===== src/rtl/mx_pkg.sv =====
// mx_pkg: shared types and constants for the Manchester frame transmit/receive path
//   state_t        frame sequencer states
//   PREAMBLE_BYTE  byte repeated before the start-frame delimiter
//   SFD_DEFAULT    default start-frame delimiter
//   WD_W           watchdog counter width
package mx_pkg;
  typedef enum logic [2:0] {IDLE, PRE, SFD, PAY, DRAIN} state_t;
  localparam logic [7:0] PREAMBLE_BYTE = 8'h55;
  localparam logic [7:0] SFD_DEFAULT = 8'b00001011;
  localparam int WD_W = 15;
endpackage


===== src/rtl/mx_watchdog.sv =====
// mx_watchdog: saturating idle-cycle counter that flags expiry after TIMEOUT_CYC cycles
//   clk, reset   clock, asynchronous active-low reset
//   clear        restart the count from zero (wins over enable)
//   enable       count this cycle
//   expired      count has reached TIMEOUT_CYC (combinational from the count)
module mx_watchdog
  import mx_pkg::*;
#(
  parameter int TIMEOUT_CYC = 20000,
  parameter int W = WD_W
) (
  input  logic clk,
  input  logic reset,
  input  logic clear,
  input  logic enable,
  output logic expired
);
  logic [W-1:0] cnt;
  assign expired = cnt >= W'(TIMEOUT_CYC);
  // holding at the limit keeps expired asserted until the owner clears it
  always_ff @(posedge clk or negedge reset) begin
    if (!reset) cnt <= '0;
    else if (clear) cnt <= '0;
    else if (enable && !expired) cnt <= cnt + 1'b1;
  end
endmodule


===== src/rtl/mx_tx_frame_sequencer.sv =====
// mx_tx_frame_sequencer: drives a Manchester transmitter through preamble, SFD and LEN payload bytes per request
//   clk, reset          clock, asynchronous active-low reset
//   start, len          frame request and payload byte count (len 0 rejected)
//   pl_data, pl_valid   payload byte stream from the host FIFO
//   pl_ready            combinational pop strobe to the host FIFO
//   tx_data, tx_send    registered byte and send request to the transmitter
//   tx_rdy, tx_txen     transmitter byte-latched pulse and output enable
//   busy, done, err     frame in progress, success pulse, failure pulse
module mx_tx_frame_sequencer
  import mx_pkg::*;
#(
  parameter int PREAMBLE_BYTES = 2,
  parameter logic [7:0] SFD_BYTE = SFD_DEFAULT,
  parameter int TIMEOUT_CYC = 20000
) (
  input  logic       clk,
  input  logic       reset,
  input  logic       start,
  input  logic [7:0] len,
  input  logic [7:0] pl_data,
  input  logic       pl_valid,
  output logic       pl_ready,
  output logic [7:0] tx_data,
  output logic       tx_send,
  input  logic       tx_rdy,
  input  logic       tx_txen,
  output logic       busy,
  output logic       done,
  output logic       err
);
  state_t state;
  logic [7:0] len_r, sent, rem;
  logic [3:0] pre_cnt;
  logic uflow, in_data, expired;
  assign rem = len_r - sent;
  assign in_data = state == SFD || state == PAY;
  assign pl_ready = tx_rdy && pl_valid && in_data && rem != 8'd0;
  // every non-idle transition happens on tx_rdy, so clearing on tx_rdy and in IDLE restarts the count on each state entry
  mx_watchdog #(.TIMEOUT_CYC(TIMEOUT_CYC), .W(WD_W)) u_wd (
    .clk(clk),
    .reset(reset),
    .clear(tx_rdy || state == IDLE),
    .enable(state != IDLE),
    .expired(expired)
  );
  always_ff @(posedge clk or negedge reset) begin
    if (!reset) begin
      state <= IDLE;
      len_r <= '0;
      sent <= '0;
      pre_cnt <= '0;
      uflow <= 1'b0;
      tx_data <= 8'h00;
      tx_send <= 1'b0;
      busy <= 1'b0;
      done <= 1'b0;
      err <= 1'b0;
    end else begin
      done <= 1'b0;
      err <= 1'b0;
      if (state != IDLE && expired) begin
        state <= IDLE;
        tx_send <= 1'b0;
        busy <= 1'b0;
        err <= 1'b1;
      end else begin
        case (state)
          IDLE: if (start) begin
            if (len == 8'd0) err <= 1'b1;
            else begin
              len_r <= len;
              sent <= '0;
              pre_cnt <= '0;
              uflow <= 1'b0;
              tx_data <= PREAMBLE_BYTE;
              tx_send <= 1'b1;
              busy <= 1'b1;
              state <= PRE;
            end
          end
          PRE: if (tx_rdy) begin
            if (pre_cnt == 4'(PREAMBLE_BYTES - 1)) begin
              tx_data <= SFD_BYTE;
              state <= SFD;
            end else pre_cnt <= pre_cnt + 4'd1;
          end
          // rem==0 means the byte just latched was the last one; an empty FIFO truncates the frame
          SFD, PAY: if (tx_rdy) begin
            if (rem == 8'd0) begin
              tx_send <= 1'b0;
              state <= DRAIN;
            end else if (pl_valid) begin
              tx_data <= pl_data;
              sent <= sent + 8'd1;
              state <= PAY;
            end else begin
              tx_send <= 1'b0;
              uflow <= 1'b1;
              state <= DRAIN;
            end
          end
          // the outcome pulse is deferred to here so it coincides with busy falling
          DRAIN: if (!tx_txen) begin
            done <= !uflow;
            err <= uflow;
            busy <= 1'b0;
            state <= IDLE;
          end
          default: state <= IDLE;
        endcase
      end
    end
  end
endmodule


===== config.mk =====
export PLATFORM = ihp-sg13g2
export DESIGN_NAME = mx_tx_frame_sequencer
export DESIGN_NICKNAME = d
export VERILOG_FILES = /design/src/rtl/mx_pkg.sv /design/src/rtl/mx_watchdog.sv /design/src/rtl/mx_tx_frame_sequencer.sv
export SDC_FILE = /design/constraint.sdc
export NUM_CORES = 1
export LEC_CHECK = 0
export BUFFER_PORTS_ARGS = -buffer_cell sg13g2_buf_4
export CAP_MARGIN = 20
export CORE_MARGIN = 22
export CORE_UTILIZATION = 41
export DETAILED_ROUTE_END_ITERATION = 6
export PLACE_DENSITY_LB_ADDON = 0.25
export SLEW_MARGIN = 20
export SYNTH_ARGS = -nofsm -noshare
export SYNTH_HDL_FRONTEND = slang
export SYNTH_SLANG_ARGS = --single-unit
export TNS_END_PERCENT = 5

===== constraint.sdc =====
create_clock -name clk -period 2.6 [get_ports clk]
set_input_delay 0.52 -clock clk [delete_from_list [all_inputs] [get_ports clk]]
set_output_delay 0.52 -clock clk [all_outputs]
set_load 0.02 [all_outputs]

==> results.py, run 1 <==
metrics = {
    "worst_setup_path": {
        "crit_end": "pl_ready",
        "arrival_ps": 1240,
        "cp.required_ps": 2080,
        "crit_start": "state[1]",
        "r2r_slack_ps": 990,
        "end_kind": "output port",
        "slowest_stage": "dfrbpq_1",
        "start_kind": "flop",
        "reg2reg_from": "state[1]",
        "crit_type": "flop to output port",
        "crit_fanout": 8,
        "crit_path_max_incr_delay_ps": 260,
        "crit_path_cell_trace": "buf_1 > nor2b_1 > and3_1 > buf_4",
        "reg2reg_depth": 8,
        "timing.rr.end": "sent[4]",
    },
    "route": {
        "wl_metal4_um": 123,
        "drt_iter0_drc": 72,
        "routed-via-count": 2095,
        "wl_metal3_um": 4090,
        "dr.pass1.iters": 4,
        "routedLengthmetal2_um": 4030,
        "postRouteAntennaNets": 0,
        "drt_wl_total_um": 8250,
        "drcViolationCount": 0,
        "wl_per_cell_um": 25.0,
        "vias_per_cell": 6.35,
    },
    "synth": {
        "syn_nets": 297,
        "synthesis.area_um2": 4820,
        "synth_cells": 275,
        "ys_types": 34,
        "ys.warnings.count": 1,
        "avgSynthCellArea_um2": 17.5,
        "synth_seq_cells": 51,
        "synth_ff_type": "dfrbpq_1",
        "synth-seq-area-share_pct": 51.8,
    },
    "cts": {
        "clk_pin_slew_ps": 50,
        "cts_tree": "built",
        "holdBufCountCts": 0,
        "cts.sinks": 51,
        "htree_num_levels": 3,
        "cts_inserted_buffers": 9,
        "cts_root_buf": "buf_4",
        "cts-resized-gates": 0,
        "clockBufferDepth": 2,
        "clk_latency_ps": 240,
        "cts_setup_buffers": 0,
    },
    "sta": {
        "rsz0062_at_grt": "false",
        "finClkSkew_ps": 6.14,
        "hold_violations": 0,
        "maxSlewViolCount": 0,
        "setup_tns_ps": 0,
        "layout_min_cycle_time_ps": 1760,
        "drv_fanout": 0,
        "period_share_pct": 67.8,
        "slew_headroom_pct": 84.0,
        "worst_pin_slew_ps": 401,
        "fmax_ghz": 0.567,
        "setup_violations": 0,
        "timing.hold.ws_ps": 292,
    },
    "grt": {
        "globalRouteOverflowTotal": 0,
        "antenna_found_initial": 0,
        "grtUsageTotal_pct": 4.92,
        "grt_max_degree": 9,
        "grt_first_pass_wirelength_um": 13100,
        "grt_pass1_vias": 2160,
    },
    "final_layout": {
        "syn2layout_area_growth_pct": 13.6,
        "drive_above_1_share_pct": 15.5,
        "fill_cells": 665,
        "nNetsFinal": 349,
        "multi_input_area_um2": 2130,
        "seq_area_um2": 2500,
        "insertedDiodeCount": 0,
    },
    "die": {
        "dieWidth_um": 152,
        "well_tap_count": 0,
        "rows": 28,
        "die_h_um": 152,
        "design.core.area_um2": 11400,
        "initial_core_util_pct": 42.2,
        "ios": 35,
        "fp.dieArea_um2": 23200,
    },
    "power_and_ir_drop": {
        "vdd_drop_max_mv": 3.42,
        "p_per_area_nw_per_um2": 455,
        "total_leakage_power_nw": 400,
        "finalPower_mw": 2.50,
    },
    "flow_run": {
        "cap_violations": 0,
    },
    "placed_design": {
        "dp_hpwl_um": 6430,
        "place.gp.congestion": 0.522,
        "io_buffers": 34,
    },
    "worst_hold_path": {
        "min_path_type": "flop to flop",
    },
    "run_status": {
        "status": "complete, no violations",
    },
}
[critical path: cells and delay by family (launching register included)]
family | cells | cell delay (ps)
buffers and inverters | 2 | 290
flip-flops | 1 | 260
AND/OR/NAND/NOR | 2 | 440
[cell usage in the layout, fill, tap and decap left out, types with 2 or more instances in the layout]
cell type / synthesis / layout
nor2b_2: 2 / 2
o21ai_1: 27 / 27
nand3_1: 15 / 15
a21oi_1: 13 / 13
or4_1: 2 / 2
nand4_1: 6 / 6
or3_1: 7 / 7
nor2_1: 30 / 30
buf_4: 1 / 43
nand2_1: 20 / 20
inv_1: 17 / 22
mux2_1: 13 / 13
buf_1: 4 / 14
dfrbpq_1: 51 / 51
nor4_1: 4 / 4
a22oi_1: 5 / 5
nand2b_1: 7 / 7
a21o_1: 6 / 6
and2_1: 2 / 2
xnor2_1: 7 / 7
and3_1: 2 / 2
nor3_1: 3 / 3
xor2_1: 15 / 15
a221oi_1: 2 / 2
nor2b_1: 3 / 3
nor4_2: 3 / 3
[power by group]
| part | total [mW] | internal (mW) | switching [mW] |
|---|---|---|---|
| registers | 1.46 | 1.35 | 0.113 |
| logic | 0.719 | 0.348 | 0.371 |
| clock network | 0.312 | 0.134 | 0.178 |
| total | 2.50 | 1.83 | 0.662 |
[logic make-up after synthesis]
| family | share of synthesized area, % |
|---|---|
| AND/OR/NAND/NOR | 21.6 |
| AO/OA/AOI/OAI | 11.1 |
| flip-flops | 51.8 |
| buffers and inverters | 3.95 |
| XOR/XNOR | 6.62 |
| multiplexers | 4.89 |
[area by class of cell]
cell class / instances / area share [%]
sequential: 51 / 45.6
multi-input combinational: 200 / 39.0
timing repair buffer: 48 / 10.9
clock buffer: 9 / 2.38
inverter: 17 / 1.69
clock inverter: 5 / 0.497
[registers in the layout, summed over array words and instances (netlist names)]
signal and cells:
len_r 8, done 1, pre_cnt 4, uflow 1
tx_send 1, u_wd.cnt 15, err 1, tx_data 8
state 3, busy 1, sent 8
[layer usage]
| layer | up-vias | track usage [%] | part of all wire, % |
|---|---|---|---|
| Metal5 | - | 0 | 0.11 |
| Metal4 | 2 | 0 | 1.5 |
| Metal3 | 28 | 8.59 | 50 |
| Metal2 | 966 | 11.4 | 49 |
| Metal1 | 1099 | - | - |
[worst min path at each step]
stage	startpoint	end	slack (ps)	cells past startpoint
4_1_cts	uflow	done	300	1
3_5_place_dp	uflow	done	280	1
5_1_grt	tx_data[0]	tx_data[0]	310	2
6_report	uflow	done	290	1
2_1_floorplan	uflow	done	250	1
3_3_place_gp	uflow	done	280	1
[stage by stage]
stage | utilization [%] | cell area (um2) | setup slack (ps) | instances
CTS | 47.9 | 5480 | 832 | 330
detailed placement | 46.5 | 5320 | 711 | 316
finish | 47.9 | 5480 | 836 | 330
global placement | 46.5 | 5320 | 803 | 316
floorplan | - | 4820 | 1120 | 275
global route | 47.9 | 5480 | 749 | 330
[Yosys cell counts (3+ instances only)]
cell type	n	area (um2)
nand2b_1	7	63.5
xor2_1	15	218
nand3_1	15	136
or3_1	7	88.9
nor2_1	30	218
nor4_2	3	65.3
buf_1	4	29.0
inv_1	17	92.5
o21ai_1	27	245
nand2_1	20	145
nor2b_1	3	27.2
a21o_1	6	76.2
dfrbpq_1	51	2500
nand4_1	6	65.3
xnor2_1	7	102
a21oi_1	13	118
nor4_1	4	43.5
mux2_1	13	236
nor3_1	3	27.2
a22oi_1	5	54.2
(Power assumes the default switching activity.)
==> run 2: changes to the inputs <==
- clock period: 2.6 -> 1.5 ns (I/O delays scaled with it)
==> results.py, run 2 (same netlist as run 1, synthesis figures left out) <==
metrics = {
    "run_status": {
        "status": "complete, no violations",
    },
    "sta": {
        "rsz0062_at_grt": "true",
        "finClkSkew_ps": 7.24,
        "timing.hold.ws_ps": 203,
        "slew_headroom_pct": 89.6,
        "worst_pin_slew_ps": 262,
        "hold_violations": 0,
        "fmax_ghz": 0.695,
        "setup_violations": 0,
        "drv_fanout": 0,
        "layout_min_cycle_time_ps": 1440,
        "period_share_pct": 96.0,
        "maxSlewViolCount": 0,
    },
    "die": {
        "die_h_um": 152,
        "fp.dieArea_um2": 23200,
        "dieWidth_um": 152,
        "rows": 28,
        "well_tap_count": 0,
        "initial_core_util_pct": 42.2,
        "ios": 35,
        "design.core.area_um2": 11400,
    },
    "worst_setup_path": {
        "r2r_slack_ps": 80,
        "cp.required_ps": 1200,
        "crit_start": "sent[5]",
        "arrival_ps": 1140,
        "crit_fanout": 5,
        "crit_type": "flop to output port",
        "start_kind": "flop",
        "reg2reg_from": "state[1]",
        "end_kind": "output port",
    },
    "worst_hold_path": {
        "min_from": "tx_txen",
        "min_path_type": "input pin to flop",
    },
    "final_layout": {
        "insertedDiodeCount": 0,
        "layout_commonest_cell": "dfrbpq_1",
        "fill_cells": 682,
        "largest_reg_flops": 15,
        "final_cell_mix": "dfrbpq_1, buf_4, nor2_1, o21ai_1, inv_1",
        "top_register": "u_wd.cnt",
        "syn2layout_area_growth_pct": 16.0,
        "drive_above_1_share_pct": 19.1,
        "nNetsFinal": 360,
        "post-route-util_pct": 48.9,
    },
    "placed_design": {
        "place.gp.congestion": 0.522,
        "dp_hpwl_um": 6680,
        "io_buffers": 34,
    },
    "cts": {
        "clockBufferDepth": 2,
        "clk_latency_ps": 240,
        "clk_pin_slew_ps": 40,
        "cts_tree": "built",
        "htree_num_levels": 3,
        "cts.sinks": 51,
        "cts_root_buf": "buf_4",
        "cts_inserted_buffers": 9,
        "holdBufCountCts": 0,
    },
    "route": {
        "postRouteAntennaNets": 0,
        "routedLengthmetal2_um": 4220,
        "drcViolationCount": 0,
        "dr.pass1.iters": 4,
        "drt_iter0_drc": 95,
        "drt_wl_total_um": 8380,
        "wl_metal3_um": 4090,
        "wl_per_cell_um": 24.6,
        "vias_per_cell": 6.13,
        "maxUsedRoutingLayer": "Metal4",
        "routed-via-count": 2089,
        "wl_metal4_um": 69,
    },
    "grt": {
        "grt_pass1_vias": 2163,
        "grtUsageTotal_pct": 5.06,
        "grt_max_degree": 9,
        "globalRouteOverflowTotal": 0,
        "grt_first_pass_wirelength_um": 13100,
        "antenna_found_initial": 0,
    },
    "power_and_ir_drop": {
        "vdd_drop_max_mv": 4.48,
        "p_per_area_nw_per_um2": 784,
        "total_leakage_power_nw": 390,
    },
    "flow_run": {
        "cap_violations": 0,
    },
}
run 2: cell types whose count changed in the layout (fill, tap and decap cells not counted), sizes merged:
| cell | change |
|---|---|
| buf | +11 |
run 2: final timing paths:
path | endpoint | cells past startpoint
worst min register to register | done | 1
worst min-delay path | done | 2
worst max register to register | pre_cnt[1] | 6
worst max-delay path | pl_ready | 5
min in group asynchronous | pre_cnt[1] | 1
max in group asynchronous | sent[6] | 3
run 2: metal layers:
metal | global-route usage, % | up-vias
Metal3 | 8.56 | 16
Metal4 | 0 | 0
Metal2 | 12.1 | 944
Metal1 | - | 1129
Metal5 | 0 | -
run 2: critical path, cell delays in order (launching register included):
cell      delay [ps]
dfrbpq_2         210
xor2_1           120
nor4_2           240
nand2_2          130
and3_1           110
buf_4             90
run 2: what timing repair did:
| action | in CTS | in global routing |
|---|---|---|
| endpoints found under the setup margin | 1 | 13 |
| hold endpoints to repair | 0 | 0 |
| resized for setup | 1 | 8 |
| setup buffers | 0 | 1 |
| pin swaps | 0 | 8 |
run 2: where the power goes:
group | switching [mW] | total (mW) | internal, mW
clock | 0.287 | 0.518 | 0.231
combinational | 0.678 | 1.33 | 0.653
sequential | 0.190 | 2.54 | 2.35
total | 1.15 | 4.39 | 3.23
run 2: cell type report:
| type | instances | area (um2) | share of cell area (%) |
|---|---|---|---|
| inverter | 17 | 92.5 | 1.65 |
| multi-input combinational | 200 | 2140 | 38.3 |
| sequential | 51 | 2510 | 44.9 |
| clock inverter | 5 | 27.2 | 0.487 |
| clock buffer | 9 | 131 | 2.34 |
| timing repair buffer | 59 | 691 | 12.4 |
run 2: stage by stage:
step | setup WS, ps | power, mW | setup TNS, ps | std cells | area (um2)
2_1_floorplan | 238 | 3.43 | 0 | 275 | 4820
3_3_place_gp | 25.0 | 3.84 | 0 | 326 | 5400
3_5_place_dp | -9.66 | 3.86 | -43.6 | 326 | 5400
4_1_cts | 18.7 | 4.39 | 0 | 340 | 5560
5_1_grt | -29.6 | 4.60 | -80.9 | 341 | 5590
6_report | 60.4 | 4.39 | 0 | 341 | 5590
==> run 3: changes to the inputs <==
- ABC_AREA: default -> 1
- TNS_END_PERCENT: 5 -> 1
==> results.py, run 3 <==
metrics = {
    "run_status": {
        "status": "complete, no violations",
    },
    "synth": {
        "yosys.area.top_type": "dfrbpq_1",
        "synth_top_cell_area_share_pct": 48.8,
        "synthesis.area_um2": 5110,
        "syn_nets": 391,
        "avgSynthCellArea_um2": 13.9,
        "yosys-top-cells-count": "nand2_1, dfrbpq_1, inv_1, nor2_1, nand3_1",
        "ys_types": 26,
        "synthTopCellsByArea": "dfrbpq_1, nand2_1, nor2_1",
        "synth_cells": 369,
        "synth_ff_type": "dfrbpq_1",
        "synth_most_common_cell": "nand2_1",
        "synth_seq_cells": 51,
        "synth-seq-area-share_pct": 48.8,
        "ys.warnings.count": 1,
    },
    "final_layout": {
        "syn2layout_area_growth_pct": 15.0,
        "drive_above_1_share_pct": 14.9,
        "fill_cells": 743,
        "layout_commonest_cell": "nand2_1",
        "final_cell_mix": "nand2_1, inv_1, nor2_1, dfrbpq_1, buf_4",
        "insertedDiodeCount": 0,
        "post-route-util_pct": 48.2,
        "largest_reg_flops": 15,
        "top_register": "u_wd.cnt",
        "nNetsFinal": 456,
        "instances_no_fill": 437,
    },
    "worst_setup_path": {
        "end_kind": "output port",
        "crit_type": "flop to output port",
        "crit_fanout": 5,
        "arrival_ps": 1090,
        "start_kind": "flop",
        "cp.required_ps": 1200,
    },
    "sta": {
        "setup_violations": 0,
        "period_share_pct": 92.5,
        "finClkSkew_ps": 6.26,
        "layout_min_cycle_time_ps": 1390,
        "drv_fanout": 0,
        "timing.hold.ws_ps": 227,
        "maxSlewViolCount": 0,
        "worst_pin_slew_ps": 236,
        "hold_violations": 0,
        "slew_headroom_pct": 90.6,
        "fmax_ghz": 0.721,
    },
    "cts": {
        "holdBufCountCts": 0,
        "htree_num_levels": 3,
        "clk_pin_slew_ps": 50,
        "cts_inserted_buffers": 9,
        "clk_latency_ps": 240,
        "cts.sinks": 51,
        "clockBufferDepth": 2,
        "cts_root_buf": "buf_4",
        "cts_tree": "built",
    },
    "die": {
        "die_h_um": 156,
        "fp.dieArea_um2": 24200,
        "well_tap_count": 0,
        "rows": 29,
        "ios": 35,
        "design.core.area_um2": 12200,
        "dieWidth_um": 156,
        "initial_core_util_pct": 41.9,
    },
    "power_and_ir_drop": {
        "finalPower_mw": 4.44,
        "total_leakage_power_nw": 418,
        "p_per_area_nw_per_um2": 755,
        "vdd_drop_max_mv": 16.9,
    },
    "grt": {
        "grt_first_pass_wirelength_um": 14300,
        "grt_max_degree": 9,
        "globalRouteOverflowTotal": 0,
        "antenna_found_initial": 0,
        "grtUsageTotal_pct": 5.20,
        "grt_pass1_vias": 2522,
    },
    "route": {
        "dr.pass1.iters": 4,
        "drt_iter0_drc": 70,
        "vias_per_cell": 5.51,
        "drt_wl_total_um": 8780,
        "drcViolationCount": 0,
        "routedLengthmetal2_um": 4310,
        "wl_metal3_um": 4350,
        "wl_metal4_um": 125,
        "routed-via-count": 2407,
        "wl_per_cell_um": 20.1,
        "postRouteAntennaNets": 0,
    },
    "placed_design": {
        "dp_hpwl_um": 7040,
        "io_buffers": 34,
        "place.gp.congestion": 0.505,
        "place_inst": 420,
    },
    "worst_hold_path": {
        "min_path_type": "input pin to flop",
    },
    "flow_run": {
        "cap_violations": 0,
    },
}
run 3: final timing paths:
check / to / startpoint / slack, ps / cells after the start
worst max-delay path: pl_ready / state[1] / 110 / 6
worst min-delay path: len_r[3] / len[3] / 230 / 3
worst max register to register: sent[6] / state[1] / 170 / 11
worst min register to register: u_wd.cnt[2] / u_wd.cnt[2] / 290 / 1
max in group asynchronous: sent[6] / reset / 790 / 3
min in group asynchronous: busy / reset / 260 / 1
run 3: cells by family (layout without fill, tap and decap cells):
| kind of cell | after synthesis | count (layout) | share of synthesized area [%] |
|---|---|---|---|
| AND/OR/NAND/NOR | 210 | 210 | 33.7 |
| buffers and inverters | 57 | 125 | 7.41 |
| flip-flops | 51 | 51 | 48.8 |
| AO/OA/AOI/OAI | 44 | 44 | 8.02 |
| XOR/XNOR | 7 | 7 | 1.99 |
run 3: final cells by class:
| class | instances | area (um2) | share of cell area (%) |
|---|---|---|---|
| flip-flops and latches | 51 | 2500 | 42.5 |
| inverters | 51 | 283 | 4.81 |
| clock buffers | 9 | 131 | 2.22 |
| repair buffers | 60 | 693 | 11.8 |
| multi-input cells | 261 | 2250 | 38.2 |
| clock inverters | 5 | 27.2 | 0.463 |
run 3: power breakdown:
group          total (mW)  internal (mW)  switching, mW
clock               0.523          0.231          0.292
sequential           2.49           2.33          0.161
combinational        1.43          0.588          0.838
run 3: metal layers:
layer | vias up | GRT usage (%) | share of wire, %
Metal3 | 19 | 9.17 | 50
Metal1 | 1350 | - | -
Metal5 | - | 0 | 0
Metal2 | 1038 | 11.9 | 49
Metal4 | 0 | 0 | 1.4
run 3: repair_timing:
item	CTS	global route
pin swaps	1	2
endpoints found under the setup margin	1	6
gates resized for setup	2	4
setup buffers	0	3
hold endpoints to repair	0	0
run 3: worst max-delay path, stage by stage, from the launching register on:
cell      delay (ps)
dfrbpq_2         230
inv_2             70
nor2_2           110
inv_1             90
nor3_2           110
and2_1           130
buf_4            110
run 3: stage by stage:
step / setup slack (ps) / area [um2] / setup TNS, ps
4_1_cts: 31.6 / 5850 / 0
3_3_place_gp: 162 / 5680 / 0
2_1_floorplan: 306 / 5110 / 0
5_1_grt: -14.4 / 5880 / -14.4
3_5_place_dp: 144 / 5680 / 0
6_report: 113 / 5880 / 0
